$ cat src/rtl/rotating_divider.sv
`default_nettype none
// ============================================================================
// rotating_divider : sequential restoring divider on a rotating operand pair
// Rev 1.0
// ============================================================================
module rotating_divider #(
   parameter int WIDTH = 8
) (
   input  logic             clk,
   input  logic             rst_n,
   input  logic             start,
   input  logic [WIDTH-1:0] A,
   input  logic [WIDTH-1:0] B,
   input  logic [WIDTH-1:0] C,
   input  logic [WIDTH-1:0] D,
   input  logic [1:0]       select,
   output logic             busy,
   output logic             done,
   output logic [WIDTH-1:0] quotient,
   output logic [WIDTH-1:0] remainder,
   output logic             error
);

   localparam int CNT_W = $clog2(WIDTH);

   typedef enum logic [1:0] {
      S_IDLE = 2'd0,
      S_CALC = 2'd1,
      S_DONE = 2'd2
   } state_t;

   state_t             state;
   state_t             state_nx;
   logic [WIDTH-1:0]   sel_dividend;
   logic [WIDTH-1:0]   sel_divisor;
   logic [WIDTH-1:0]   divisor_q;
   logic [WIDTH-1:0]   q_work;
   logic [WIDTH-1:0]   q_step;
   logic [WIDTH:0]     r_work;
   logic [WIDTH:0]     r_shift;
   logic [WIDTH:0]     r_step;
   logic [CNT_W-1:0]   count;
   logic               last_step;
   logic               div_zero;

   always_comb begin
      sel_dividend = A;
      sel_divisor  = B;
      case (select)
         2'b00:   begin sel_dividend = A; sel_divisor = B; end
         2'b01:   begin sel_dividend = B; sel_divisor = C; end
         2'b10:   begin sel_dividend = C; sel_divisor = D; end
         default: begin sel_dividend = D; sel_divisor = A; end
      endcase
   end

   assign div_zero = (sel_divisor == '0);

   // One restoring step: shift the next dividend bit into R, subtract if it fits.
   always_comb begin
      r_shift = {r_work[WIDTH-1:0], q_work[WIDTH-1]};
      q_step  = {q_work[WIDTH-2:0], 1'b0};
      r_step  = r_shift;
      if (r_shift >= {1'b0, divisor_q}) begin
         r_step    = r_shift - {1'b0, divisor_q};
         q_step[0] = 1'b1;
      end
   end

   assign last_step = (count == CNT_W'(WIDTH - 1));

   always_comb begin
      state_nx = state;
      case (state)
         S_IDLE: begin
            if (start) begin
               state_nx = div_zero ? S_DONE : S_CALC;
            end
         end
         S_CALC: begin
            if (last_step) begin
               state_nx = S_DONE;
            end
         end
         S_DONE:  state_nx = S_IDLE;
         default: state_nx = S_IDLE;
      endcase
   end

   always_ff @(posedge clk) begin
      if (!rst_n) begin
         state <= S_IDLE;
      end else begin
         state <= state_nx;
      end
   end

   always_ff @(posedge clk) begin
      if (!rst_n) begin
         divisor_q <= '0;
         q_work    <= '0;
         r_work    <= '0;
         count     <= '0;
         quotient  <= '0;
         remainder <= '0;
         error     <= 1'b0;
      end else begin
         case (state)
            S_IDLE: begin
               if (start) begin
                  divisor_q <= sel_divisor;
                  q_work    <= sel_dividend;
                  r_work    <= '0;
                  count     <= '0;
                  error     <= div_zero;
                  // Divide-by-zero completes immediately with a saturated quotient.
                  if (div_zero) begin
                     quotient  <= '1;
                     remainder <= sel_dividend;
                  end
               end
            end
            S_CALC: begin
               r_work <= r_step;
               q_work <= q_step;
               count  <= count + 1'b1;
               if (last_step) begin
                  quotient  <= q_step;
                  remainder <= r_step[WIDTH-1:0];
               end
            end
            default: begin
            end
         endcase
      end
   end

   assign busy = (state == S_CALC);
   assign done = (state == S_DONE);

endmodule
`default_nettype wire

$ cat config.mk
export PLATFORM = asap7
export DESIGN_NAME = rotating_divider
export DESIGN_NICKNAME = d
export VERILOG_FILES = /design/src/rtl/rotating_divider.sv
export SDC_FILE = /design/constraint.sdc
export NUM_CORES = 1
export LEC_CHECK = 0
export ABC_AREA = 1
export BUFFER_PORTS_ARGS = -buffer_cell BUFx2_ASAP7_75t_R
export CORE_MARGIN = 1.2
export CORE_UTILIZATION = 59
export CORNER = WC
export CTS_CLUSTER_SIZE = 8
export DETAILED_ROUTE_END_ITERATION = 8
export PLACE_DENSITY = 0.94
export SLEW_MARGIN = 20
export SYNTH_ARGS = -nofsm -noshare
export SYNTH_HDL_FRONTEND = slang
export SYNTH_SLANG_ARGS = --single-unit
$ cat constraint.sdc
# times in ps, capacitances in fF
create_clock -name clk -period 540 [get_ports clk]
set_clock_uncertainty 10 [all_clocks]
set_input_delay 54 -clock clk [delete_from_list [all_inputs] [get_ports clk]]
set_output_delay 54 -clock clk [all_outputs]
set_load 3 [all_outputs]
# [Yosys cells after proc, flatten, opt, wreduce, memory -nomap -nowiden]
# Cells that the tools add are included.
[totals] wordCells=49 out_inout_bits=19 romBits=0 mem_count=0 ramBits=0 latchBits=0 inputBits=37 reg_bits=46
[classes] mul=0 n_div=0 reduce_logical=8 bitwise=0 n_addsub=2 magnitude_cmp=1 shifts=0 muxes=22 eq_ne=8
[op_table] cell="two-way mux 8 bit" n=9
[op_table] cell="one-hot mux 8 bit (2 select lines)" n=4
[op_table] cell="one-hot mux 8 bit (3 select lines)" n=2
[op_table] cell=">= comparator 9 x 8 -> 1 bit" n=1
[op_table] cell="zero test 8 bit" n=1
[op_table] cell="subtractor 8 bit" n=1
[op_table] cell="two-way mux 2 bit" n=3
[op_table] cell="one-hot mux 3 bit (2 select lines)" n=1
[op_table] cell="AND reduction 2 bit" n=3
[op_table] cell="equality test 2 x 1 -> 1 bit, second input constant" n=2
[op_table] cell="equality test 2 bit, second input constant" n=2
[op_table] cell="zero test 2 bit" n=2
[op_table] cell="!= test 2 bit, second input constant" n=2
[op_table] cell="one-hot mux 2 bit (2 select lines)" n=1
[op_table] cell="AND reduction 4 bit" n=1
[op_table] cell="adder 3 x 1 -> 3 bit, second input constant" n=1
[op_table] cell="equality test 3 bit, second input constant" n=1
[op_table] cell="two-way mux 3 bit" n=1
[op_table] cell="!= test 2 x 1 -> 1 bit, second input constant" n=1
[op_table] cell="nonzero test 2 bit" n=1
[op_table] cell="two-way mux 1 bit" n=1

# [Depth between registers and ports, before layout]
# Gate-level depths: netlist of the first run.
[depth] depth_word=6 mapped_depth=14 depth_no_buf=11

# [Least setup slack after synthesis of the first run]
# Ideal clock, no wire load.
[synth_path] kind="register to register" startpoint="reg r_work[5]" endpoint="reg remainder[5]" t_required_ps=500.0 arrival_ps=420.0 path_slack_ps=80.0 path_stages_with_launch=12 synth_period_minus_slack_ps=460.0 setup_time_ps=30.0 path_buffers=0 path_cell_list="DFFHQNx1 INVx1 NAND2x1 NAND2x1 NOR2x1 NAND2x1 OAI21x1 AOI21x1 NAND2x1 NOR2x1 NOR2x1 AOI21x1"
[synth_via] elab_chain_len=4
[synth_rtl] item="start, declared" line="39" source="logic [WIDTH:0] r_work;"
[synth_rtl] item="start signal, assigned" line="124" source="r_work <= r_step;"
[synth_rtl] item=">= comparator 9 x 8 -> 1 bit" line="64" source="if (r_shift >= {1'b0, divisor_q}) begin"
[synth_rtl] item="two-way mux 8 bit" line="64"
[synth_rtl] item="two-way mux 8 bit" line="127" source="if (last_step) begin"
[synth_rtl] item="one-hot mux 8 bit (2 select lines)" line="108" source="case (state)"
[synth_rtl] item="end signal, assigned" line="119" source="remainder <= sel_dividend;"
[synth_rtl] item="end signal, assigned" line="129" source="remainder <= r_step[WIDTH-1:0];"
[synth_rtl] item="end, declared" line="20" source="output logic [WIDTH-1:0] remainder,"
# Every way passes these cells. The select of a mux whose other input is x is not followed.
# A chain may end at the register's enable or synchronous reset.

# [Final worst setup path of the first run]
[layout_path] startpoint="reg r_work[5]" endpoint="reg r_work[0]"
[layout_via] elab_chain_len=3
[layout_rtl] item=">= comparator 9 x 8 -> 1 bit" line="64"
[layout_rtl] item="two-way mux 8 bit" line="64"
[layout_rtl] item="one-hot mux 8 bit (2 select lines)" line="108"
# Every way passes these cells.

==> key figures, run 1 <==
Status
  • Status: complete, no violations

Setup path
  • Type of destination of the critical path: register
  • Worst R2R Setup Slack: roughly 30 ps
  • Worst path cell trace: INVx1, NAND2x1, NAND2x1, NOR2x1, AND3x1, AOI21x1, BUFx2, NAND2x1, NAND3x1, AOI21x1
  • Most frequent CP cell: NAND2x1
  • Worst-path fanout max: 4
  • Max stage delay on crit path: between 100 and 150 ps
  • Data required, critical path: 592 ps
  • Critical path class: register to register
  • Crit Reg-Reg Startpoint: r_work[5]$_SDFFE_PN0P_
  • Worst R2R End: r_work[0]$_SDFFE_PN0P_
  • R2R depth: 10
  • Worst path depth: 10
  • Setup crit start kind: register
  • Worst Path Buf+Inv: 2
  • CP top delay family: simple AND/OR/NAND/NOR gates
  • Slowest CP cell: DFFHQNx1
  • Critical Path AT: approximately 560 ps

Min path
  • Hold Path Cell Cnt: 5
  • WHS Endpoint: divisor_q[6]$_SDFFE_PN0P_
  • Hold path startpoint: A[6]
  • Hold Crit Class: input port to register

Layout
  • Utilization after layout: 67.2%
  • Post-route cell area: ~58 µm²
  • Final net count: 531
  • Share of layout cells above drive strength 1: 26.3%
  • Area Overhead vs Synth: 9.45%
  • Fin cells: approximately 560
  • Ant. Diodes: 0

STA
  • Final critical-path required period: 510 ps
  • Hold slack final: ~13 ps
  • Final hold vios: 0
  • Slew @ Worst Pin: about 210 ps
  • Normalized max-slew margin: 34.7%
  • Setup TNS: 0 ps
  • RSZ-0062 raised after global routing: no
  • Fmax achieved: approximately 2000 MHz
  • Max Slew Vio Count: 0
  • Finish-stage setup viols: 0
  • Final period util: approximately 95%

Placed design
  • Dpl cells: roughly 550
  • GP Congestion: between 0.5 and 0.6
  • HPWL after detailed placement: 852 µm
  • IO buf count: between 50 and 60
  • Dpl cell area: roughly 57 µm²

CTS
  • Number of H-tree levels: 2
  • Cts bufs inserted: 5
  • Maximum clock path buffer count: 2
  • TritonCTS clock tree: built
  • TritonCTS Sinks: between 40 and 50
  • Clock Latency Late Sink: approximately 90 ps
  • Clk slew on worst S/H paths: about 72 ps
  • CTS root buf: BUFx2

Routing
  • # DRC: 0
  • Drt via density: approximately 6.7
  • DRT iter0 DRCs: ~130
  • Antenna viol nets, final: 0
  • Wire per inst: 1.79 µm
  • Vias: roughly 3800
  • Total wire length: ~1000 µm
  • Drt first pass iters: 4

Flow run
  • Maximum Capacitance Violations: 0

Synthesis
  • Unique cell type count in the Yosys netlist: 29
  • YS warnings: 1
  • Flops & latches, synth: 46
  • Post-synthesis sequential area ratio: 25.3%
  • Post-synthesis cell count: ~440
  • Synthesized area per cell: between 0.1 and 0.15 µm²
  • Syn Std Cell Area: 52.9 µm²
  • Synthesized Nets: between 400 and 500

Floorplan
  • Row count: 34
  • IO Count: 56
  • Die Height: approximately 12 µm
  • Chip width: ~12 µm
  • Core ar.: approximately 86 µm²
  • Full die area: 141 µm²
  • Initial Util: between 60 and 70%

Power and ir drop
  • Leak Pwr: roughly 640 nW
  • Pwr dens: between 5000 and 6000 nW/µm²
  • Worst VDD drop: slightly below 2 mV

GRT
  • Tot GR Track Use: 9.18%
  • Largest net degree at the start of global routing: 25
  • First-pass GRT wire length: approximately 1700 µm
  • Total gr overflow: 0
  • Vias in the first global route: around 3700
[Yosys cell counts, drive strengths merged]
library cell  count  share of area, %
AND2             14               3.0
AND3             12               2.0
AO21             10               1.7
AO22             12               3.0
AO32              1              0.22
AOI21            43               9.5
AOI22             2              0.55
AOI221            8               3.1
BUF              28               5.8
DFFHQN           46                25
FA                1              0.39
INV              67               5.8
NAND2            67                11
NAND3             7               2.1
NOR2             47               8.2
OA21              7               1.3
OA211             5               1.1
OAI21            48                11
OAI22             1              0.28
OR4               1              0.19
XNOR2             5               1.5
XOR2             10               3.0
[layout make-up]
class                      count  area (µm²)
multi-input combinational    301        33.4
fill                         389        28.3
sequential                    46        13.4
timing repair buffer          72        5.34
inverter                      67        3.05
tap                           68        1.98
clock buffer                   6       0.569
clock inverter                 2       0.190
[how the worst max path moves through the flow]
stage,end,start
2_1_floorplan,remainder[5]$_SDFFE_PN0P_,r_work[5]$_SDFFE_PN0P_
3_3_place_gp,remainder[0]$_SDFFE_PN0P_,select[1]
3_5_place_dp,quotient[2]$_SDFFE_PN0P_,select[0]
4_1_cts,r_work[0]$_SDFFE_PN0P_,r_work[5]$_SDFFE_PN0P_
5_1_grt,r_work[0]$_SDFFE_PN0P_,r_work[5]$_SDFFE_PN0P_
6_report,r_work[0]$_SDFFE_PN0P_,r_work[5]$_SDFFE_PN0P_
[placed cells by master, fill, tap and decap left out, drive strengths merged, types with 7 or more instances in the layout]
| cell type | count |
|---|---|
| AND3 | 12 |
| NAND2 | 67 |
| AO22 | 12 |
| AO21 | 10 |
| DFFHQN | 46 |
| AOI221 | 8 |
| XOR2 | 10 |
| OA21 | 7 |
| AOI21 | 43 |
| NAND3 | 7 |
| INV | 69 |
| OAI21 | 48 |
| BUF | 78 |
| NOR2 | 47 |
| AND2 | 14 |
[worst register-to-register path, stage delays in order (launching register included)]
cell      delay (ps)
DFFHQNx1         117
INVx1             45
NAND2x1           37
NAND2x1           26
NOR2x1            33
AND3x1            48
AOI21x1           34
BUFx2             53
NAND2x1           27
NAND3x1           32
AOI21x1           23
[state kept, by name (all words and copies together) (netlist names)]
signal / count
r_work: 8
q_work: 8
divisor_q: 8
state: 2
count: 3
error: 1
remainder: 8
quotient: 8
[stage by stage]
stage	power [mW]	worst slack (ps)
2_1_floorplan	0.240	80.0
3_3_place_gp	0.260	28.7
3_5_place_dp	0.263	11.6
4_1_cts	0.302	35.4
5_1_grt	0.314	10.4
6_report	0.302	29.5
[metal layers]
metal | vias to the layer above | GRT usage, % | routed length [µm]
M1 | 1526 | - | -
M2 | 1974 | 19.8 | 353
M3 | 222 | 19.9 | 515
M4 | 28 | 2.75 | 110
M5 | 0 | 1.67 | 26
M6 | 0 | 0 | 0
M7 | - | 0 | 0
[report_power, final]
part           switching (mW)  internal (mW)  leakage (nW)
Clock                  0.0272         0.0155          12.1
Combinational          0.0928         0.0630           504
Sequential            0.00858         0.0948           124
[logic make-up after synthesis]
kind of cell / synth area share [%]
compound gates: 31.3
xor+xnor: 4.55
fa+ha+maj: 0.386
buf+inv: 11.6
flops: 25.3
simple gates: 26.9
[repair_timing]
| item | CTS | global route |
|---|---|---|
| hold buffers | 0 | 1 |
| hold endpoints to repair | 0 | 1 |
| gates resized for setup | 0 | 0 |
| setup buffers | 0 | 0 |
(Power assumes the default switching activity.)
==> run 2, diff against run 1 <==
--- a/config.mk
+++ b/config.mk
@@ -8,11 +8,11 @@
 export ABC_AREA = 1
 export BUFFER_PORTS_ARGS = -buffer_cell BUFx2_ASAP7_75t_R
 export CORE_MARGIN = 1.2
-export CORE_UTILIZATION = 59
+export CORE_UTILIZATION = 35
 export CORNER = WC
 export CTS_CLUSTER_SIZE = 8
 export DETAILED_ROUTE_END_ITERATION = 8
-export PLACE_DENSITY = 0.94
+export PLACE_DENSITY = 0.66
 export SLEW_MARGIN = 20
 export SYNTH_ARGS = -nofsm -noshare
 export SYNTH_HDL_FRONTEND = slang
==> run 2 against run 1 <==
Sequential share of layout area shrank 0.53 points. Fmax grew 2.1%. Highest routed layer unchanged. Clock power grew 46%. First-iteration DRC count shrank 66%. Critical endpoint is now r_work[2]$_SDFFE_PN0P_. Flip-flop and latch count is the same. Global-route usage shrank 3.1 points.
==> key figures, run 2 (synthesized netlist as in run 1, its figures left out) <==
Floorplan
  • Chip width: between 10 and 15 µm
  • IO Count: 56
  • Row count: 44
  • Die Height: roughly 15 µm
  • Initial Util: between 30 and 40%
  • Core ar.: 145 µm²
  • Full die area: around 220 µm²

Power and ir drop
  • Sw Share: 39.4%
  • Combinational share of power: around half
  • Fraction of power consumed by the clock network: 19.3%
  • Net switching power figure: approximately 130 µW
  • Cell-internal power: 194 µW
  • Leak Pwr: about 660 nW
  • Seq pwr share: roughly a third
  • Worst VDD drop: roughly 1.6 mV
  • Pwr dens: around 5400 nW/µm²

Setup path
  • Critical Path AT: around 550 ps
  • Worst R2R Setup Slack: about 40 ps
  • Worst R2R End: r_work[2]$_SDFFE_PN0P_
  • Worst-path fanout max: 7
  • R2R depth: 10
  • Type of destination of the critical path: register
  • Critical path class: register to register
  • Data required, critical path: around 590 ps
  • Setup crit start kind: register
  • Crit Reg-Reg Startpoint: r_work[3]$_SDFFE_PN0P_

STA
  • Hold slack final: around 13 ps
  • Finish-stage setup viols: 0
  • RSZ-0062 raised after global routing: no
  • Setup WS post-layout: a little over 40 ps
  • Final period util: between 90 and 100%
  • Final critical-path required period: between 400 and 500 ps
  • Final hold vios: 0
  • Fmax achieved: about 2000 MHz
  • Max Slew Vio Count: 0
  • Normalized max-slew margin: 31.4%
  • Setup TNS: 0 ps
  • Slew @ Worst Pin: 220 ps

CTS
  • TritonCTS clock tree: built
  • Post-CTS Resized: 0
  • Hold-fix buffers, CTS: 0
  • Clk slew on worst S/H paths: between 40 and 50 ps
  • Postcts setup bufs: 0
  • Maximum clock path buffer count: 2
  • TritonCTS Sinks: between 40 and 50
  • Clock Latency Late Sink: 84 ps
  • Cts bufs inserted: 5
  • Number of H-tree levels: 2
  • CTS root buf: BUFx4

Placed design
  • IO buf count: 55
  • Dpl cell area: 58.0 µm²
  • Pre-CTS WS: around 24 ps
  • GP Congestion: roughly 0.55
  • HPWL after detailed placement: 886 µm

GRT
  • Vias in the first global route: roughly 3500
  • Tot GR Track Use: about 6.1%
  • First-pass GRT wire length: roughly 1700 µm
  • Total gr overflow: 0
  • Largest net degree at the start of global routing: 25

Routing
  • Vias: around 3700
  • WL M4: 94 µm
  • Wl on M2: around 450 µm
  • Antenna viol nets, final: 0
  • Drt first pass iters: 3
  • Drt via density: roughly 6.3
  • M3 wire len: between 400 and 500 µm
  • # DRC: 0
  • Total wire length: 1050 µm
  • DRT iter0 DRCs: 44
  • Wire per inst: about 1.8 µm

Layout
  • Most common cell after layout, fill and taps aside: BUFx2
  • Ant. Diodes: 0
  • Post-route cell area: slightly below 60 µm²
  • Share of layout cells above drive strength 1: between 20% and 30%
  • Area Overhead vs Synth: 12.0%
  • Commonest cells after routing, fill and taps aside: BUFx2, INVx1, NAND2x1
  • Final net count: around 540

Flow run
  • Maximum Capacitance Violations: 0

Min path
  • Hold Crit Class: input port to register
  • WHS Endpoint: error$_SDFFE_PN0P_
  • Hold Path Cell Cnt: 3
  • Hold path startpoint: start

Status
  • Status: complete, no violations
-- run 2: layer usage --
layer,up-vias,part of all wire (%),GRT usage (%)
M6,0,0,0
M4,12,9.0,2.15
M3,164,46,11.6
M5,0,1.2,1.20
M1,1534,-,-
M7,-,0,0
M2,1973,43,14.5
-- run 2: metrics by stage --
step / total power [mW] / instances / utilization, %
2_1_floorplan: 0.240 / 442 / -
3_3_place_gp: 0.263 / 578 / 40.0
3_5_place_dp: 0.264 / 578 / 40.0
4_1_cts: 0.324 / 586 / 40.9
5_1_grt: 0.334 / 586 / 40.9
6_report: 0.322 / 586 / 40.9
-- run 2: area by class of cell --
class                      instances  area [µm²]
inverter                          67        3.05
fill                             749        85.7
multi-input combinational        301        33.4
clock buffer                       8        1.27
timing repair buffer              76        5.60
tap                               88        2.57
sequential                        46        13.4
-- run 2: how the worst max path moves through the flow --
stage                           startpoint                         to  slack (ps)  cells past startpoint
detailed placement               select[1]   quotient[7]$_SDFFE_PN0P_          24                     12
global placement                 select[1]  remainder[7]$_SDFFE_PN0P_          32                     12
finish              r_work[3]$_SDFFE_PN0P_     r_work[2]$_SDFFE_PN0P_          40                     10
global route        r_work[0]$_SDFFE_PN0P_     r_work[6]$_SDFFE_PN0P_          23                     11
floorplan           r_work[5]$_SDFFE_PN0P_  remainder[5]$_SDFFE_PN0P_          80                     11
CTS                 r_work[3]$_SDFFE_PN0P_     r_work[2]$_SDFFE_PN0P_          38                     10
-- run 2: critical path: stages (launching register included) --
cell and delay (ps):
DFFHQNx1 101, XOR2x2 70, NOR2x1 38, NAND2x1 38, INVx1 22, AOI21x1 22
OAI21x1 46, BUFx2 57, NOR2x1 21, OAI21x1 24, AOI21x1 24
-- run 2: power groups by stage --
stage / Sequential, mW / Combinational (mW) / Clock, mW
after floorplan: 0.105 / 0.134 / 0
after global placement: 0.106 / 0.157 / 0
after detailed placement: 0.106 / 0.158 / 0
after CTS: 0.103 / 0.159 / 0.0628
after global routing: 0.103 / 0.166 / 0.0649
final: 0.103 / 0.157 / 0.0622
==> run 3, diff against run 2 <==
--- a/config.mk
+++ b/config.mk
@@ -7,12 +7,12 @@
 export LEC_CHECK = 0
 export ABC_AREA = 1
 export BUFFER_PORTS_ARGS = -buffer_cell BUFx2_ASAP7_75t_R
-export CORE_MARGIN = 1.2
-export CORE_UTILIZATION = 35
+export CORE_MARGIN = 1
+export CORE_UTILIZATION = 38
 export CORNER = WC
 export CTS_CLUSTER_SIZE = 8
 export DETAILED_ROUTE_END_ITERATION = 8
-export PLACE_DENSITY = 0.66
+export PLACE_DENSITY = 0.69
 export SLEW_MARGIN = 20
 export SYNTH_ARGS = -nofsm -noshare
 export SYNTH_HDL_FRONTEND = slang
==> constraint.sdc (replaced) <==
# times in ps, capacitances in fF
create_clock -name clk -period 540 [get_ports clk]
set_clock_uncertainty 10 [all_clocks]
set_input_delay 54 -clock clk [delete_from_list [all_inputs] [get_ports clk]]
set_output_delay 54 -clock clk [all_outputs]
set_load 0.5 [all_outputs]
==> run 3 against run 2 <==
Clock-buffer cell count fell by 1. Highest routed layer unchanged. Clock power shrank 14%. Design area is 0.57% lower. Final cell count down 1.0%. Largest power group unchanged. Wire length shrank 4.4%. Global-route usage increased by 0.39 points. Register-to-register slack improved by 8 ps. Flip-flop and latch count unchanged. Sequential power about the same. Setup slack better by 8.2 ps.
==> key figures, run 3 (synthesized netlist as in run 1, its figures left out) <==
GRT
  • Vias in the first global route: about 3500
  • Largest net degree at the start of global routing: 25
  • First-pass GRT wire length: around 1600 µm
  • Tot GR Track Use: under 10%
  • Total gr overflow: 0

STA
  • Final critical-path required period: 492 ps
  • Fmax achieved: just over 2000 MHz
  • Final period util: slightly above 90%
  • Final hold vios: 0
  • Slew @ Worst Pin: 212 ps
  • Normalized max-slew margin: between 30% and 40%
  • RSZ-0062 raised after global routing: no
  • Finish-stage setup viols: 0
  • Setup TNS: 0 ps
  • Max Slew Vio Count: 0

CTS
  • Clock Latency Late Sink: 85 ps
  • Clk slew on worst S/H paths: roughly 43 ps
  • CTS root buf: BUFx4
  • TritonCTS clock tree: built
  • Maximum clock path buffer count: 2
  • Hold-fix buffers, CTS: 0
  • TritonCTS Sinks: 46
  • Post-CTS Resized: 0
  • Postcts setup bufs: 0
  • Cts bufs inserted: 5
  • Number of H-tree levels: 2

Setup path
  • Critical Path AT: between 500 and 600 ps
  • Setup crit start kind: register
  • Worst R2R Setup Slack: ~48 ps
  • Crit Reg-Reg Startpoint: r_work[1]$_SDFFE_PN0P_
  • Worst-path fanout max: 6
  • R2R depth: 10
  • Critical path class: register to register
  • Worst R2R End: remainder[0]$_SDFFE_PN0P_
  • Data required, critical path: 612 ps
  • Type of destination of the critical path: register

Status
  • Status: complete, no violations

Floorplan
  • Chip width: 13.8 µm
  • Row count: 43
  • IO Count: 56
  • Initial Util: between 30% and 40%
  • Core ar.: 137 µm²
  • Full die area: around 190 µm²
  • Die Height: 13.8 µm

Power and ir drop
  • Seq pwr share: 33.4%
  • Net switching power figure: 124 µW
  • Cell-internal power: approximately 180 µW
  • Worst VDD drop: 1.77 mV
  • Combinational share of power: 49.3%
  • Sw Share: about 40%
  • Pwr dens: ~5200 nW/µm²
  • Fraction of power consumed by the clock network: ~17%
  • Leak Pwr: approximately 650 nW

Min path
  • Hold path startpoint: start
  • WHS Endpoint: error$_SDFFE_PN0P_
  • Hold Crit Class: input port to register
  • Hold Path Cell Cnt: 3

Flow run
  • Maximum Capacitance Violations: 0

Layout
  • Area Overhead vs Synth: 11.4%
  • Commonest cells after routing, fill and taps aside: BUFx2, INVx1, NAND2x1
  • Fin cells: 580
  • Ant. Diodes: 0
  • Most common cell after layout, fill and taps aside: BUFx2
  • Share of layout cells above drive strength 1: approximately a quarter
  • Final net count: about 530

Routing
  • Total wire length: about 1000 µm
  • Wire per inst: about 1.7 µm
  • DRT iter0 DRCs: 36
  • Drt first pass iters: 4
  • Drt via density: approximately 6.3
  • # DRC: 0
  • Antenna viol nets, final: 0
  • Vias: roughly 3700

Placed design
  • Dpl cells: roughly 570
  • GP Congestion: about 0.56
  • IO buf count: 55
  • HPWL after detailed placement: 856 µm
==> run 3: cell types whose count changed in the layout (fill, tap and decap cells not counted) <==
cell	before	now
BUFx10	1	2
CKINVDCx5p33	0	1
BUFx6f	0	1
BUFx5	1	0
BUFx24	1	0
BUFx3	1	2
BUFx4f	1	0
BUFx2	74	69
==> run 3: power groups by stage <==
stage / combinational [mW] / clock (mW) / sequential, mW
3_3_place_gp: 0.152 / 0 / 0.106
4_1_cts: 0.153 / 0.0537 / 0.103
5_1_grt: 0.160 / 0.0560 / 0.104
6_report: 0.152 / 0.0533 / 0.103
3_5_place_dp: 0.153 / 0 / 0.106
2_1_floorplan: 0.130 / 0 / 0.105
==> run 3: area by class of cell <==
cell class / instances / area (µm²)
clock inverter: 1 / 0.321
timing repair buffer: 72 / 5.35
multi-input combinational: 301 / 33.4
sequential: 46 / 13.4
clock buffer: 7 / 0.919
inverter: 67 / 3.05
tap: 86 / 2.51
fill: 681 / 77.7
==> run 3: worst max path at each step <==
stage	startpoint	to	slack [ps]	cells past startpoint
2_1_floorplan	r_work[5]$_SDFFE_PN0P_	remainder[5]$_SDFFE_PN0P_	80	11
3_3_place_gp	select[1]	quotient[6]$_SDFFE_PN0P_	22	13
3_5_place_dp	select[1]	quotient[5]$_SDFFE_PN0P_	14	13
4_1_cts	r_work[1]$_SDFFE_PN0P_	remainder[0]$_SDFFE_PN0P_	46	10
5_1_grt	r_work[1]$_SDFFE_PN0P_	r_work[4]$_SDFFE_PN0P_	29	10
6_report	r_work[1]$_SDFFE_PN0P_	remainder[0]$_SDFFE_PN0P_	48	10
==> run 3: through the flow <==
stage                     power (mW)  cell area (µm²)  setup slack [ps]  hold WS (ps)  util, %
after floorplan                0.236             52.9              80.0          77.9        -
after CTS                      0.310             58.9              46.3          11.4     43.1
final                          0.308             58.9              48.4          12.6     43.1
after global placement         0.258             57.7              22.2          86.2     42.2
after global routing           0.320             58.9              29.1          10.2     43.1
after detailed placement       0.259             57.7              14.4          86.2     42.2
==> run 3: routing by layer <==
metal	wire [µm]	up-vias	share of wire [%]	global-route usage (%)
M6	0	0	0	0
M7	0	-	0	0
M5	14	0	1.4	1.10
M1	-	1526	-	-
M3	473	148	47	12.5
M4	82	18	8.2	2.04
M2	432	1965	43	15.8
==> run 3: critical path, stage by stage (launching register included) <==
cell,delay (ps)
DFFHQNx1,123
INVx1,49
NAND2x1,37
OAI21x1,26
AOI21x1,37
OAI21x1,30
AOI21x1,36
BUFx2,56
NAND2x1,23
NAND3x1,35
AOI21x1,26
